### src/rtl/pipeline_ctrl_if.sv
// Hazard-controller bus: ID/EX/MEM status from the datapath and the
// resulting pipeline-register enables/flushes plus event counters.
interface pipeline_ctrl_if #(
    parameter int CNT_W = 16
);
    logic [4:0]       id_rs;
    logic [4:0]       id_rt;
    logic             id_uses_rt;
    logic [1:0]       id_compare_code;
    logic [1:0]       id_branch_src;
    logic             id_take;
    logic             ex_memread;
    logic             ex_regwrite;
    logic [4:0]       ex_dest;
    logic             mem_memread;
    logic [4:0]       mem_dest;
    logic             mem_access;
    logic             mem_ready;

    logic             pc_write;
    logic             ifid_write;
    logic             ifid_flush;
    logic             idex_write;
    logic             idex_flush;
    logic             exmem_write;
    logic             memwb_flush;
    logic             mem_fault;
    logic [CNT_W-1:0] stall_count;
    logic [CNT_W-1:0] flush_count;

    // Datapath side: supplies stage status, consumes enables and flushes.
    modport master (
        output id_rs, id_rt, id_uses_rt, id_compare_code, id_branch_src, id_take,
        output ex_memread, ex_regwrite, ex_dest,
        output mem_memread, mem_dest, mem_access, mem_ready,
        input  pc_write, ifid_write, ifid_flush, idex_write, idex_flush,
        input  exmem_write, memwb_flush, mem_fault, stall_count, flush_count
    );

    // Controller side.
    modport slave (
        input  id_rs, id_rt, id_uses_rt, id_compare_code, id_branch_src, id_take,
        input  ex_memread, ex_regwrite, ex_dest,
        input  mem_memread, mem_dest, mem_access, mem_ready,
        output pc_write, ifid_write, ifid_flush, idex_write, idex_flush,
        output exmem_write, memwb_flush, mem_fault, stall_count, flush_count
    );
endinterface

### src/rtl/pipeline_ctrl.sv
// Hazard and sequencing controller for the 5-stage mips32 pipeline.
//
//  state  | meaning
//  -------+-----------------------------------------------------------
//  RUN    | normal issue; load-use / branch-operand stalls, taken flushes
//  FREEZE | data memory was busy last cycle; whole pipe held while it stays busy
//  FAULT  | memory watchdog expired; pipe held until reset
//
// Priority: fault > mem-wait > load-use > branch-operand > taken-flush.
module pipeline_ctrl #(
    parameter int MEM_TIMEOUT = 16,
    parameter int CNT_W       = 16
) (
    input  logic            clock,
    input  logic            reset,
    pipeline_ctrl_if.slave  bus
);

    localparam int WAIT_W = $clog2(MEM_TIMEOUT + 1);

    typedef enum logic [1:0] {
        RUN    = 2'd0,
        FREEZE = 2'd1,
        FAULT  = 2'd2
    } state_t;

    state_t            state;
    state_t            stateNext;
    logic [WAIT_W-1:0] waitCnt;
    logic [CNT_W-1:0]  stallCount;
    logic [CNT_W-1:0]  flushCount;

    logic memWait;
    logic lastWait;
    logic loadUse;
    logic checkRs;
    logic checkRt;
    logic hazRs;
    logic hazRt;
    logic branchHazard;
    logic takeFlush;

    logic pcWrite;
    logic ifidWrite;
    logic ifidFlush;
    logic idexWrite;
    logic idexFlush;
    logic exmemWrite;
    logic memwbFlush;
    logic stallEvent;
    logic flushEvent;

    // $0 is hardwired to zero, so it never creates a dependency.
    function automatic logic regMatch(input logic [4:0] a, input logic [4:0] b);
        return (a != 5'd0) && (a == b);
    endfunction

    assign memWait  = bus.mem_access & ~bus.mem_ready;
    assign lastWait = (waitCnt == WAIT_W'(MEM_TIMEOUT - 1));

    assign loadUse = bus.ex_memread &
                     (regMatch(bus.ex_dest, bus.id_rs) |
                      (bus.id_uses_rt & regMatch(bus.ex_dest, bus.id_rt)));

    // beq/bne compare both operands in ID; jr only reads rs; j/jal read nothing.
    assign checkRt = (bus.id_compare_code == 2'b01) | (bus.id_compare_code == 2'b10);
    assign checkRs = checkRt |
                     ((bus.id_compare_code == 2'b11) & (bus.id_branch_src == 2'b10));

    // Operands still in flight: any ALU result in EX, or a load still in MEM.
    assign hazRs = (bus.ex_regwrite & regMatch(bus.ex_dest, bus.id_rs)) |
                   (bus.mem_memread & regMatch(bus.mem_dest, bus.id_rs));
    assign hazRt = (bus.ex_regwrite & regMatch(bus.ex_dest, bus.id_rt)) |
                   (bus.mem_memread & regMatch(bus.mem_dest, bus.id_rt));

    assign branchHazard = (checkRs & hazRs) | (checkRt & hazRt);
    assign takeFlush    = bus.id_take & (bus.id_compare_code != 2'b00);

    // State register.
    always_ff @(posedge clock or negedge reset) begin
        if (!reset) begin
            state <= RUN;
        end else begin
            state <= stateNext;
        end
    end

    // Next-state logic; the watchdog trips on the MEM_TIMEOUT-th consecutive wait cycle.
    always_comb begin
        stateNext = state;
        case (state)
            RUN, FREEZE: begin
                if (memWait) begin
                    stateNext = lastWait ? FAULT : FREEZE;
                end else begin
                    stateNext = RUN;
                end
            end
            FAULT:   stateNext = FAULT;
            default: stateNext = RUN;
        endcase
    end

    // Output decode in priority order; id_take only matters when nothing stalls.
    always_comb begin
        pcWrite    = 1'b1;
        ifidWrite  = 1'b1;
        ifidFlush  = 1'b0;
        idexWrite  = 1'b1;
        idexFlush  = 1'b0;
        exmemWrite = 1'b1;
        memwbFlush = 1'b0;
        stallEvent = 1'b0;
        flushEvent = 1'b0;
        if (state == FAULT) begin
            pcWrite    = 1'b0;
            ifidWrite  = 1'b0;
            idexWrite  = 1'b0;
            exmemWrite = 1'b0;
            memwbFlush = 1'b1;
        end else if (memWait) begin
            pcWrite    = 1'b0;
            ifidWrite  = 1'b0;
            idexWrite  = 1'b0;
            exmemWrite = 1'b0;
            memwbFlush = 1'b1;
            stallEvent = 1'b1;
        end else if (loadUse || branchHazard) begin
            pcWrite    = 1'b0;
            ifidWrite  = 1'b0;
            idexFlush  = 1'b1;
            stallEvent = 1'b1;
        end else if (takeFlush) begin
            ifidFlush  = 1'b1;
            flushEvent = 1'b1;
        end
    end

    // Consecutive mem-wait cycles; frozen in FAULT so the count that tripped is kept.
    always_ff @(posedge clock or negedge reset) begin
        if (!reset) begin
            waitCnt <= '0;
        end else if (state != FAULT) begin
            waitCnt <= memWait ? (waitCnt + WAIT_W'(1)) : '0;
        end
    end

    // Saturating event counters.
    always_ff @(posedge clock or negedge reset) begin
        if (!reset) begin
            stallCount <= '0;
            flushCount <= '0;
        end else begin
            if (stallEvent && (stallCount != '1)) begin
                stallCount <= stallCount + CNT_W'(1);
            end
            if (flushEvent && (flushCount != '1)) begin
                flushCount <= flushCount + CNT_W'(1);
            end
        end
    end

    // Reset forces every enable and flush low without waiting for a clock.
    assign bus.pc_write    = pcWrite    & reset;
    assign bus.ifid_write  = ifidWrite  & reset;
    assign bus.ifid_flush  = ifidFlush  & reset;
    assign bus.idex_write  = idexWrite  & reset;
    assign bus.idex_flush  = idexFlush  & reset;
    assign bus.exmem_write = exmemWrite & reset;
    assign bus.memwb_flush = memwbFlush & reset;
    assign bus.mem_fault   = (state == FAULT) & reset;
    assign bus.stall_count = stallCount;
    assign bus.flush_count = flushCount;

endmodule

### src/flat_wrapper.sv
// flat-port wrapper written by rule: the top's interface ports become plain ports
module pipeline_ctrl_flat 
#(
    parameter int MEM_TIMEOUT = 16,
    parameter int CNT_W       = 16
)
  (clock, reset, bus_id_rs, bus_id_rt, bus_id_uses_rt, bus_id_compare_code, bus_id_branch_src, bus_id_take, bus_ex_memread, bus_ex_regwrite, bus_ex_dest, bus_mem_memread, bus_mem_dest, bus_mem_access, bus_mem_ready, bus_pc_write, bus_ifid_write, bus_ifid_flush, bus_idex_write, bus_idex_flush, bus_exmem_write, bus_memwb_flush, bus_mem_fault, bus_stall_count, bus_flush_count);
  pipeline_ctrl_if #(.CNT_W(CNT_W)) bus_i ();
  input  logic clock;
  input  logic reset;
  input wire logic [$bits(bus_i.id_rs)-1:0] bus_id_rs;
  input wire logic [$bits(bus_i.id_rt)-1:0] bus_id_rt;
  input wire logic [$bits(bus_i.id_uses_rt)-1:0] bus_id_uses_rt;
  input wire logic [$bits(bus_i.id_compare_code)-1:0] bus_id_compare_code;
  input wire logic [$bits(bus_i.id_branch_src)-1:0] bus_id_branch_src;
  input wire logic [$bits(bus_i.id_take)-1:0] bus_id_take;
  input wire logic [$bits(bus_i.ex_memread)-1:0] bus_ex_memread;
  input wire logic [$bits(bus_i.ex_regwrite)-1:0] bus_ex_regwrite;
  input wire logic [$bits(bus_i.ex_dest)-1:0] bus_ex_dest;
  input wire logic [$bits(bus_i.mem_memread)-1:0] bus_mem_memread;
  input wire logic [$bits(bus_i.mem_dest)-1:0] bus_mem_dest;
  input wire logic [$bits(bus_i.mem_access)-1:0] bus_mem_access;
  input wire logic [$bits(bus_i.mem_ready)-1:0] bus_mem_ready;
  output wire logic [$bits(bus_i.pc_write)-1:0] bus_pc_write;
  output wire logic [$bits(bus_i.ifid_write)-1:0] bus_ifid_write;
  output wire logic [$bits(bus_i.ifid_flush)-1:0] bus_ifid_flush;
  output wire logic [$bits(bus_i.idex_write)-1:0] bus_idex_write;
  output wire logic [$bits(bus_i.idex_flush)-1:0] bus_idex_flush;
  output wire logic [$bits(bus_i.exmem_write)-1:0] bus_exmem_write;
  output wire logic [$bits(bus_i.memwb_flush)-1:0] bus_memwb_flush;
  output wire logic [$bits(bus_i.mem_fault)-1:0] bus_mem_fault;
  output wire logic [$bits(bus_i.stall_count)-1:0] bus_stall_count;
  output wire logic [$bits(bus_i.flush_count)-1:0] bus_flush_count;
  assign bus_i.id_rs = bus_id_rs;
  assign bus_i.id_rt = bus_id_rt;
  assign bus_i.id_uses_rt = bus_id_uses_rt;
  assign bus_i.id_compare_code = bus_id_compare_code;
  assign bus_i.id_branch_src = bus_id_branch_src;
  assign bus_i.id_take = bus_id_take;
  assign bus_i.ex_memread = bus_ex_memread;
  assign bus_i.ex_regwrite = bus_ex_regwrite;
  assign bus_i.ex_dest = bus_ex_dest;
  assign bus_i.mem_memread = bus_mem_memread;
  assign bus_i.mem_dest = bus_mem_dest;
  assign bus_i.mem_access = bus_mem_access;
  assign bus_i.mem_ready = bus_mem_ready;
  assign bus_pc_write = bus_i.pc_write;
  assign bus_ifid_write = bus_i.ifid_write;
  assign bus_ifid_flush = bus_i.ifid_flush;
  assign bus_idex_write = bus_i.idex_write;
  assign bus_idex_flush = bus_i.idex_flush;
  assign bus_exmem_write = bus_i.exmem_write;
  assign bus_memwb_flush = bus_i.memwb_flush;
  assign bus_mem_fault = bus_i.mem_fault;
  assign bus_stall_count = bus_i.stall_count;
  assign bus_flush_count = bus_i.flush_count;
  pipeline_ctrl #(.MEM_TIMEOUT(MEM_TIMEOUT), .CNT_W(CNT_W)) u_core (.clock(clock), .reset(reset), .bus(bus_i));
endmodule
### config.mk
export PLATFORM = ihp-sg13g2
export DESIGN_NAME = pipeline_ctrl_flat
export DESIGN_NICKNAME = d
export VERILOG_FILES = /design/src/rtl/pipeline_ctrl_if.sv /design/src/rtl/pipeline_ctrl.sv /design/src/flat_wrapper.sv
export SDC_FILE = /design/constraint.sdc
export NUM_CORES = 1
export LEC_CHECK = 0
export ABC_AREA = 1
export BUFFER_PORTS_ARGS = -buffer_cell sg13g2_buf_2
export CORE_ASPECT_RATIO = 0.8
export CORE_MARGIN = 24
export CORE_UTILIZATION = 40
export CTS_CLUSTER_DIAMETER = 150
export DETAILED_ROUTE_END_ITERATION = 7
export PLACE_DENSITY_LB_ADDON = 0.2
export SLEW_MARGIN = 20
export SYNTH_ARGS = -nofsm -noshare
export SYNTH_HDL_FRONTEND = slang
export SYNTH_SLANG_ARGS = --single-unit
### constraint.sdc
create_clock -name clock -period 2.2 [get_ports clock]
set_input_delay 0.44 -clock clock [delete_from_list [all_inputs] [get_ports clock]]
set_output_delay 0.44 -clock clock [all_outputs]
set_load 0.05 [all_outputs]
==> impl_results.md, run 1 <==
* Rows at 24
* CTS tree: done
* Setup crit start kind: input port
* DP HPWL at approximately 7800 um
* Synth Register Bits at 39
* Hold_buf cts at 0
* Simple-gate portion of the synthesized area at between 30% and 40%
* Layout filler cell count at 666
* Xor and xnor area share after synthesis at between 10% and 20%
* Worst Tran Pin Value at roughly 0.24 ns
* Fin. Hold Viols at 0
* Die area at 23680 um2
* Worst rel slew slack at ~90%
* Routed wl Metal4 at 137 um
* Final setup vio count at 0
* Arr. time, crit path at roughly 1.6 ns
* Metal2 Wirelength at 5437 um
* DR DRC count at 0
* Initial antenna violation count at 0
* Root Driver: buf_4
* Die H at approximately 140 um
* Outcome: complete, no violations
* Worst EP required at 1.76 ns
* First-pass GRT wire length at ~15000 um
* Worst setup path class: input port to primary output
* Area grow syn2layout at 19.29%
* Worst-skew pair later-pin latency at about 0.22 ns
* DR WL/cell at between 20 and 25 um
* CTS H-tree lvls at 3
* Post-synthesis compound-gate area fraction at ~4.0%
* Clock-pin slew on the worst setup and hold paths at ~0.04 ns
* Maximum VDD drop at 3112 uV
* DR iter-0 viols at 134
* Post_cts resized at 0
* PD cells at around 250 nW/um2
* Class of the worst hold path: flop to flop
* Final Max Tran Viols at 0
* Layout Cells excl Fill at around 420
* Drt via density at ~5.4
* PortBufs at slightly above 70
* Antenna cells at 0
* Post-layout util at between 40% and 50%
* Final setup TNS at 0 ns
* Placed insts at about 410
* GRT Overall Usage at 5.515%
* Vias in the first global route at approximately 2400
* Length of the first detailed-routing pass in iterations at 4
* Final nets at between 400 and 500
* ANT nets after route at 0
* Library cells used by synthesis at 24
* Clock Skews at roughly 0.0034 ns
* Clk sinks at 39
* Final instance area at 5329 um2
* Cells after Synth at roughly 330
* Minimum clock period at roughly 2 ns
* Yosys warns at 1
* Clock buffer count from CTS at 9
* Die Wd at approximately 170 um
* Post-Route WL at roughly 9500 um
* Max-fanout violation count at 0
* MaxCap Viol Count at 0
* CP Max Fanout at 4
* RSZ-0062 raised after global routing: no
* Tot Pwr at roughly 1.3 mW
* Tcrit/Tclk final at around nine tenths
* Final WS setup at 0.1821 ns
* Register area at ~1900 um2
* Clock Path Buffers at 2
* Area of the multi-input gates at ~2300 um2
* LEAKAGE at around 350 nW
* Initial Util at between 40% and 50%
* Mapped cell area at 4467 um2
* Final hold slack at between 0.3 and 0.4 ns
* Via count at ~2300
* Core Region at around 11000 um2
* Residual overflow from global routing at 0
* Sequential area share after synthesis at a little over two fifths
* Post-CTS Repair Setup Buffers at 0
* Placer Congestion at around 0.50
* Largest net degree at the start of global routing at 9
* Syn nets at 358
* Metal3 wire length at roughly 3900 um
* Placed inst area at about 5200 um2
* Ratio of cells with drive above 1 in the final layout at between 20% and 30%
* Fmax at 495.6 MHz
* Tap Cells at 0
* Place WS at around 0.19 ns
* Setup crit end kind: primary output
* Syn Area/Cell at 13.74 um2
* Largest family of logic cells by synthesized area: simple AND/OR/NAND/NOR gates
* Post-synthesis mux area share at 0%
* Io pins at 73
==> layout by cell type, fill, tap and decap left out, types with 4 or more instances in the layout <==
cell type	instances
and2_1	4
nand2_1	80
buf_1	18
buf_4	9
nand3_1	36
xnor2_1	19
inv_1	31
nor3_2	4
nor3_1	7
nor2_1	33
dfrbpq_1	39
nor2b_1	12
xor2_1	18
o21ai_1	9
a21oi_1	8
buf_2	73
nand4_1	5
==> power breakdown <==
part | switching (mW) | total (mW) | internal [mW]
combinational | 0.0468 | 0.0870 | 0.0402
sequential | 0.00199 | 0.954 | 0.952
clock | 0.153 | 0.305 | 0.151
==> routing by layer <==
layer / part of all wire, % / GRT usage (%) / up-vias
Metal5: 0.18 / 0 / -
Metal4: 1.4 / 0.07814 / 2
Metal3: 41 / 8.470 / 32
Metal2: 58 / 14.32 / 972
Metal1: - / - / 1252
==> critical path: stages <==
cell	delay [ns]
buf_2	0.08
xnor2_1	0.10
nand2_1	0.05
nor2b_1	0.03
nand2_1	0.08
nand2_1	0.06
nand2_1	0.04
nand2_1	0.05
nand3_1	0.06
nand2_1	0.12
nor2b_1	0.15
inv_1	0.09
nor2_1	0.07
buf_2	0.16
==> logic make-up after synthesis <==
logic type                count (synthesis)
AOI/OAI and AO/OA                        19
DFF                                      39
buffers and inverters                    39
xor gates and xnor gates                 37
and+or+nand+nor                         191
==> layout make-up <==
cell class	instances	share of cell area, %
clock buffer	9	2.451
timing repair buffer	92	15.32
clock inverter	1	0.1021
inverter	30	3.064
multi-input combinational	247	43.21
sequential	39	35.85
==> Yosys cell counts (all sizes together) <==
cell	count	area, um2
nor2	33	239.5
dfrbpq	39	1911
a21o	1	12.70
inv	30	163.3
a22oi	1	10.85
nand2b	3	27.22
xor2	18	261.3
nand3b	2	25.40
buf	9	94.35
or4	1	14.52
nand3	36	326.6
xnor2	19	275.8
and2	4	36.29
a21oi	8	72.58
nand4	5	54.43
nor2b	13	117.9
nand2	83	613.3
o21ai	9	81.65
nor3	11	128.8
==> flip-flops by register name, summed over array words and instances (netlist names) <==
| register | flops |
|---|---|
| u_core.bus.stall_count | 16 |
| u_core.bus.flush_count | 16 |
| u_core.waitCnt | 5 |
| u_core.state | 2 |
==> worst paths after layout <==
| path | to | from | slack, ns | cells past startpoint |
|---|---|---|---|---|
| max | bus_ifid_flush | bus_ex_dest[4] | 0.18 | 14 |
| max in group asynchronous | u_core.bus.flush_count[4] | reset | 0.92 | 5 |
| min | u_core.bus.stall_count[15] | u_core.bus.stall_count[15] | 0.31 | 1 |
| min reg2reg | u_core.bus.stall_count[15] | u_core.bus.stall_count[15] | 0.31 | 1 |
| min in group asynchronous | u_core.state[0] | reset | 0.62 | 2 |
| max reg2reg | u_core.bus.flush_count[5] | u_core.bus.flush_count[0] | 0.24 | 11 |
No activity file was read; power rests on OpenSTA's default activity.
==> run 2: changes to the inputs <==
--- a/config.mk
+++ b/config.mk
@@ -14,2 +14,3 @@
 export DETAILED_ROUTE_END_ITERATION = 7
+export GPL_TIMING_DRIVEN = 0
 export PLACE_DENSITY_LB_ADDON = 0.2
--- a/constraint.sdc
+++ b/constraint.sdc
@@ -3,2 +3,2 @@
 set_output_delay 0.44 -clock clock [all_outputs]
-set_load 0.05 [all_outputs]
+set_load 0.1 [all_outputs]
==> run 2 against run 1 <==
Sequential power is essentially flat. Global-route usage grew 0.26 points. Utilization grew 1.2 points. Clock power is essentially flat. Final cell count grew 2.6%. Non-clock buffer count grew 11.
==> impl_results.md, run 2 (same netlist as run 1, synthesis figures left out) <==
* Outcome: complete, no violations (unchanged)
* Worst-skew pair later-pin latency at 0.22 ns (about the same)
* CTS tree: done (unchanged)
* DR WL/cell at 23.02 um (was 22.61 um)
* Commonest non-fill, non-tap cell in the layout: nand2_1 (unchanged)
* Minimum clock period at 2.009 ns (was 2.018 ns)
* Worst setup path class: input port to primary output (unchanged)
* Core Region at 10710 um2 (unchanged)
* Fin. Hold Viols at 0 (unchanged)
* Initial antenna violation count at 0 (unchanged)
* RSZ-0062 raised after global routing: no (unchanged)
* Clock Skews at 0.003315 ns (was 0.003426 ns)
* Drt via density at 5.203 (was 5.402)
* PD cells at 248.3 nW/um2 (was 252.5 nW/um2)
* MaxCap Viol Count at 0 (unchanged)
* Final setup TNS at 0 ns (unchanged)
* CP Max Fanout at 4 (unchanged)
* Final nets at 463 (was 452)
* Rows at 24 (unchanged)
* Worst setup path endpoint: bus_pc_write (was bus_ifid_flush)
* DP HPWL at 8090 um (was 7849 um)
* Fmax at 497.7 MHz (was 495.6 MHz)
* Worst EP required at 1.76 ns (about the same)
* Die Wd at 166.2 um (unchanged)
* Placer Congestion at 0.5088 (was 0.4969)
* Final Max Tran Viols at 0 (unchanged)
* Place WS at -0.09414 ns (was 0.1932 ns)
* Residual overflow from global routing at 0 (unchanged)
* GRT Overall Usage at 5.774% (was 5.515%)
* Die area at 23680 um2 (unchanged)
* DR DRC count at 0 (unchanged)
* Hold Path Stages at 2 (was 1)
* Vias in the first global route at 2350 (was 2449)
* Class of the worst hold path: flop to flop (unchanged)
* Maximum VDD drop at 3782 uV (was 3112 uV)
* Ratio of cells with drive above 1 in the final layout at 23.31% (was 21.77%)
* PortBufs at 72 (unchanged)
* Reg-to-Reg Start: u_core.bus.stall_count[0] (was u_core.bus.flush_count[0])
* ANT nets after route at 0 (unchanged)
* Initial Util at 41.70% (unchanged)
* Max-fanout violation count at 0 (unchanged)
* Setup crit end kind: primary output (unchanged)
* Final setup vio count at 0 (unchanged)
* R2R depth at 13 (was 11)
* Length of the first detailed-routing pass in iterations at 4 (unchanged)
* CTS H-tree lvls at 3 (unchanged)
* First-pass GRT wire length at 15600 um (was 15000 um)
* Placed inst area at 5235 um2 (was 5193 um2)
* Worst setup path startpoint: bus_ex_dest[4] (unchanged)
* Root Driver: buf_4 (unchanged)
* Tcrit/Tclk final at 91.33% (was 91.72%)
* Layout filler cell count at 649 (was 666)
* Setup crit start kind: input port (unchanged)
* Io pins at 73 (unchanged)
* Via count at 2232 (was 2258)
* Tap Cells at 0 (unchanged)
* DR iter-0 viols at 104 (was 134)
* Clock-pin slew on the worst setup and hold paths at 0.04 ns (about the same)
* Worst rel slew slack at 90.00% (was 90.43%)
* Most frequent cells in the layout: nand2_1 (80), buf_2 (75), dfrbpq_1 (39) (was nand2_1 (80), buf_2 (73), dfrbpq_1 (39))
* Final instance area at 5461 um2 (was 5329 um2)
* Hold_buf cts at 0 (unchanged)
* Post-Route WL at 9875 um (was 9452 um)
* Antenna cells at 0 (unchanged)
* Clk sinks at 39 (unchanged)
* Worst Tran Pin Value at 0.2507 ns (was 0.2399 ns)
* Area grow syn2layout at 22.26% (was 19.29%)
* Clock Path Buffers at 2 (unchanged)
* LEAKAGE at 351.2 nW (was 354.1 nW)
* Largest net degree at the start of global routing at 9 (unchanged)
* Arr. time, crit path at 1.57 ns (was 1.58 ns)
* Worst R2R Setup Slack at 0.20 ns (was 0.24 ns)
* Reg2reg end: u_core.bus.stall_count[4] (was u_core.bus.flush_count[5])
* Clock buffer count from CTS at 9 (unchanged)
* Die H at 142.5 um (unchanged)
* Final WS setup at 0.1907 ns (was 0.1821 ns)
## run 2: where the power goes
group / switching (mW) / internal, mW
Sequential: 0.00184 / 0.951
Clock: 0.157 / 0.151
Combinational: 0.0543 / 0.0402
Total: 0.213 / 1.14
## run 2: how the worst min path moves through the flow
stage,startpoint,endpoint
floorplan,u_core.waitCnt[2],u_core.waitCnt[2]
global placement,u_core.bus.flush_count[3],u_core.bus.flush_count[3]
detailed placement,u_core.bus.flush_count[3],u_core.bus.flush_count[3]
CTS,u_core.bus.flush_count[3],u_core.bus.flush_count[3]
global route,u_core.bus.stall_count[15],u_core.bus.stall_count[15]
finish,u_core.bus.flush_count[3],u_core.bus.flush_count[3]
## run 2: per-stage QoR
step	utilization, %	hold WS, ns	std cells	power (mW)
after detailed placement	48.87	0.2936	409	1.059
after global routing	50.98	0.3366	429	1.402
after global placement	48.05	0.2886	397	1.054
after CTS	50.24	0.3059	420	1.368
final	50.98	0.3043	429	1.356
after floorplan	-	0.2829	325	1.011
## run 2: metal layers
| layer | vias to the layer above | wire length, um | GRT usage, % |
|---|---|---|---|
| Metal2 | 948 | 5904 | 15.84 |
| Metal5 | - | 0 | 0 |
| Metal3 | 14 | 3931 | 8.297 |
| Metal1 | 1270 | - | - |
| Metal4 | 0 | 38 | 0 |
## run 2: area by class of cell
type,count,area [um2],share of cell area (%)
clock inverter,1,5.443,0.09967
sequential,39,1911,34.98
clock buffer,9,130.6,2.392
inverter,30,163.3,2.990
timing repair buffer,94,820.1,15.02
buffer,9,110.7,2.027
multi-input combinational,247,2321,42.49
## run 2: critical path, stage by stage
cell	delay (ns)
buf_2	0.08
xnor2_1	0.10
nand2_1	0.06
nor2b_1	0.06
nand2_1	0.13
nand2b_1	0.07
nand2_1	0.05
nand2_1	0.04
nand3_1	0.09
nand2_1	0.13
nor2b_2	0.06
buf_8	0.08
buf_2	0.19
## run 2: repair_timing
item	in CTS	in global routing
resized for setup	1	3
setup endpoints to repair	9	19
pin swaps	2	5
setup buffers	1	9
==> run 3: changes to the inputs <==
Settings changed: CORE_UTILIZATION 40 to 45, CTS_CLUSTER_DIAMETER 150 to 60, SLEW_MARGIN 20 to 10.
==> run 3 against run 2 <==
First-iteration DRC count grew 16%. Global-route usage grew 0.10 points. Highest routed layer unchanged. Sequential power is essentially flat. Critical path depth shrank 5. Routed wire length shrank 3.1%. Largest power group unchanged. Worst hold slack lost 0.0020 ns.
==> impl_results.md, run 3 (same netlist as run 1, synthesis figures left out) <==
* Die H at 137.1 um (was 142.5 um)
* Clock Skews at 0.006177 ns (was 0.003315 ns)
* Worst rel slew slack at 90.37% (was 90.00%)
* PortBufs at 72 (unchanged)
* R2R depth at 13 (unchanged)
* Ratio of cells with drive above 1 in the final layout at 23.49% (was 23.31%)
* Layout Cells excl Fill at 430 (was 429)
* PD cells at 247.3 nW/um2 (was 248.3 nW/um2)
* Worst R2R Setup Slack at 0.21 ns (was 0.20 ns)
* CTS tree: done (unchanged)
* Root Driver: buf_4 (unchanged)
* Post-Route WL at 9566 um (was 9875 um)
* Die area at 21860 um2 (was 23680 um2)
* Fmax at 486.4 MHz (was 497.7 MHz)
* Hold Path Sink: u_core.bus.flush_count[3] (unchanged)
* Metal2 Wirelength at 4962 um (was 5904 um)
* Tap Cells at 0 (unchanged)
* Core Region at 9261 um2 (was 10710 um2)
* Clock buffer count from CTS at 9 (unchanged)
* DP HPWL at 7842 um (was 8090 um)
* Via count at 2262 (was 2232)
* Final nets at 464 (was 463)
* Die Wd at 159.4 um (was 166.2 um)
* Antenna cells at 0 (unchanged)
* Metal3 wire length at 4492 um (was 3931 um)
* DR iter-0 viols at 121 (was 104)
* Initial antenna violation count at 0 (unchanged)
* Initial Util at 48.24% (was 41.70%)
* DR WL/cell at 22.25 um (was 23.02 um)
* Commonest non-fill, non-tap cell in the layout: nand2_1 (unchanged)
* Minimum clock period at 2.056 ns (was 2.009 ns)
* Area grow syn2layout at 22.46% (was 22.26%)
* Vias in the first global route at 2309 (was 2350)
* Length of the first detailed-routing pass in iterations at 4 (unchanged)
* ANT nets after route at 0 (unchanged)
* Clock-pin slew on the worst setup and hold paths at 0.04 ns (about the same)
* Drt via density at 5.260 (was 5.203)
* Outcome: complete, no violations (unchanged)
* Reg-to-Reg Start: u_core.bus.stall_count[0] (unchanged)
* Final setup vio count at 0 (unchanged)
* Tot Pwr at 1.353 mW (was 1.356 mW)
* Hold Path Stages at 2 (unchanged)
* Clock Path Buffers at 2 (unchanged)
* LEAKAGE at 257.6 nW (was 351.2 nW)
* Tcrit/Tclk final at 93.45% (was 91.33%)
* GRT Overall Usage at 5.878% (was 5.774%)
* Worst setup path class: input port to primary output (unchanged)
* Worst Tran Pin Value at 0.2415 ns (was 0.2507 ns)
* CTS H-tree lvls at 3 (unchanged)
* Class of the worst hold path: flop to flop (unchanged)
* DR DRC count at 0 (unchanged)
* Final Max Tran Viols at 0 (unchanged)
* Worst-skew pair later-pin latency at 0.23 ns (was 0.22 ns)
* CP Max Fanout at 8 (was 4)
* Setup crit start kind: input port (unchanged)
* Routed wl Metal4 at 111 um (was 38 um)
* Clk sinks at 39 (unchanged)
* Arr. time, crit path at 1.62 ns (was 1.57 ns)
* First-pass GRT wire length at 14620 um (was 15600 um)
* Fin. Hold Viols at 0 (unchanged)
* Placer Congestion at 0.5584 (was 0.5088)
* Maximum VDD drop at 3107 uV (was 3782 uV)
* Setup crit end kind: primary output (unchanged)
* Residual overflow from global routing at 0 (unchanged)
* Placed insts at 410 (was 409)
* Worst Hold Launch: u_core.bus.flush_count[3] (unchanged)
* Largest net degree at the start of global routing at 9 (unchanged)
* Rows at 22 (was 24)
* Most frequent cells in the layout: nand2_1 (80), buf_2 (76), dfrbpq_1 (39) (was nand2_1 (80), buf_2 (75), dfrbpq_1 (39))
* Io pins at 73 (unchanged)
* Final setup TNS at 0 ns (unchanged)
* Worst EP required at 1.76 ns (about the same)
* MaxCap Viol Count at 0 (unchanged)
* Max-fanout violation count at 0 (unchanged)
* Reg2reg end: u_core.bus.stall_count[9] (was u_core.bus.stall_count[4])
## run 3: cell count changes in the layout (fill, tap and decap cells not counted)
cell,delta
buf_2,+1
## run 3: worst max-delay path by stage
stage | startpoint | end | slack [ns]
finish | reset | bus_pc_write | 0.14
global route | u_core.bus.flush_count[0] | u_core.bus.flush_count[2] | -0.004
floorplan | bus_mem_access | bus_pc_write | -0.07
global placement | bus_ex_dest[4] | bus_ifid_flush | -0.06
detailed placement | bus_id_compare_code[1] | bus_ifid_flush | -0.09
CTS | bus_id_compare_code[1] | bus_ifid_flush | 0.05
## run 3: final cells by class
cell class | count | area, um2
Buffer | 9 | 110.7
Clock buffer | 9 | 130.6
Clock inverter | 1 | 5.443
Fill cell | 538 | 3790
Inverter | 30 | 163.3
Multi-Input combinational cell | 247 | 2321
Sequential cell | 39 | 1911
Timing Repair Buffer | 95 | 829.2
## run 3: per-stage QoR
| stage | hold slack (ns) | cell area, um2 | setup WS, ns | utilization (%) |
|---|---|---|---|---|
| after floorplan | 0.2829 | 4494 | -0.06643 | - |
| after global placement | 0.2858 | 5147 | -0.06418 | 55.58 |
| after detailed placement | 0.2950 | 5242 | -0.08908 | 56.60 |
| after CTS | 0.3075 | 5396 | 0.04699 | 58.27 |
| after global routing | 0.3206 | 5470 | -0.003729 | 59.07 |
| final | 0.3023 | 5470 | 0.1441 | 59.07 |
## run 3: critical path, cell delays in order
cell and delay, ns:
buf_2 0.05, buf_1 0.13, buf_1 0.24, inv_1 0.17, nor2_2 0.12, nor2b_2 0.16, buf_8 0.09, buf_2 0.21
## run 3: metal layers
layer,up-vias,GRT usage (%),share of wire (%)
Metal5,-,0,0
Metal3,29,10.08,47
Metal4,0,0,1.2
Metal1,1273,-,-
Metal2,960,13.81,52
## run 3: repair_timing
action / in CTS / in global routing
pin swaps: 2 / 5
hold buffers: 0 / 0
setup buffers: 1 / 9
gates resized for setup: 2 / 2
setup endpoints to repair: 12 / 18
gates cloned: 0 / 0
## run 3: report_power, final
group / switching, mW / internal (mW)
Combinational: 0.0540 / 0.0405
Sequential: 0.00192 / 0.952
Clock: 0.153 / 0.151
Total: 0.209 / 1.14
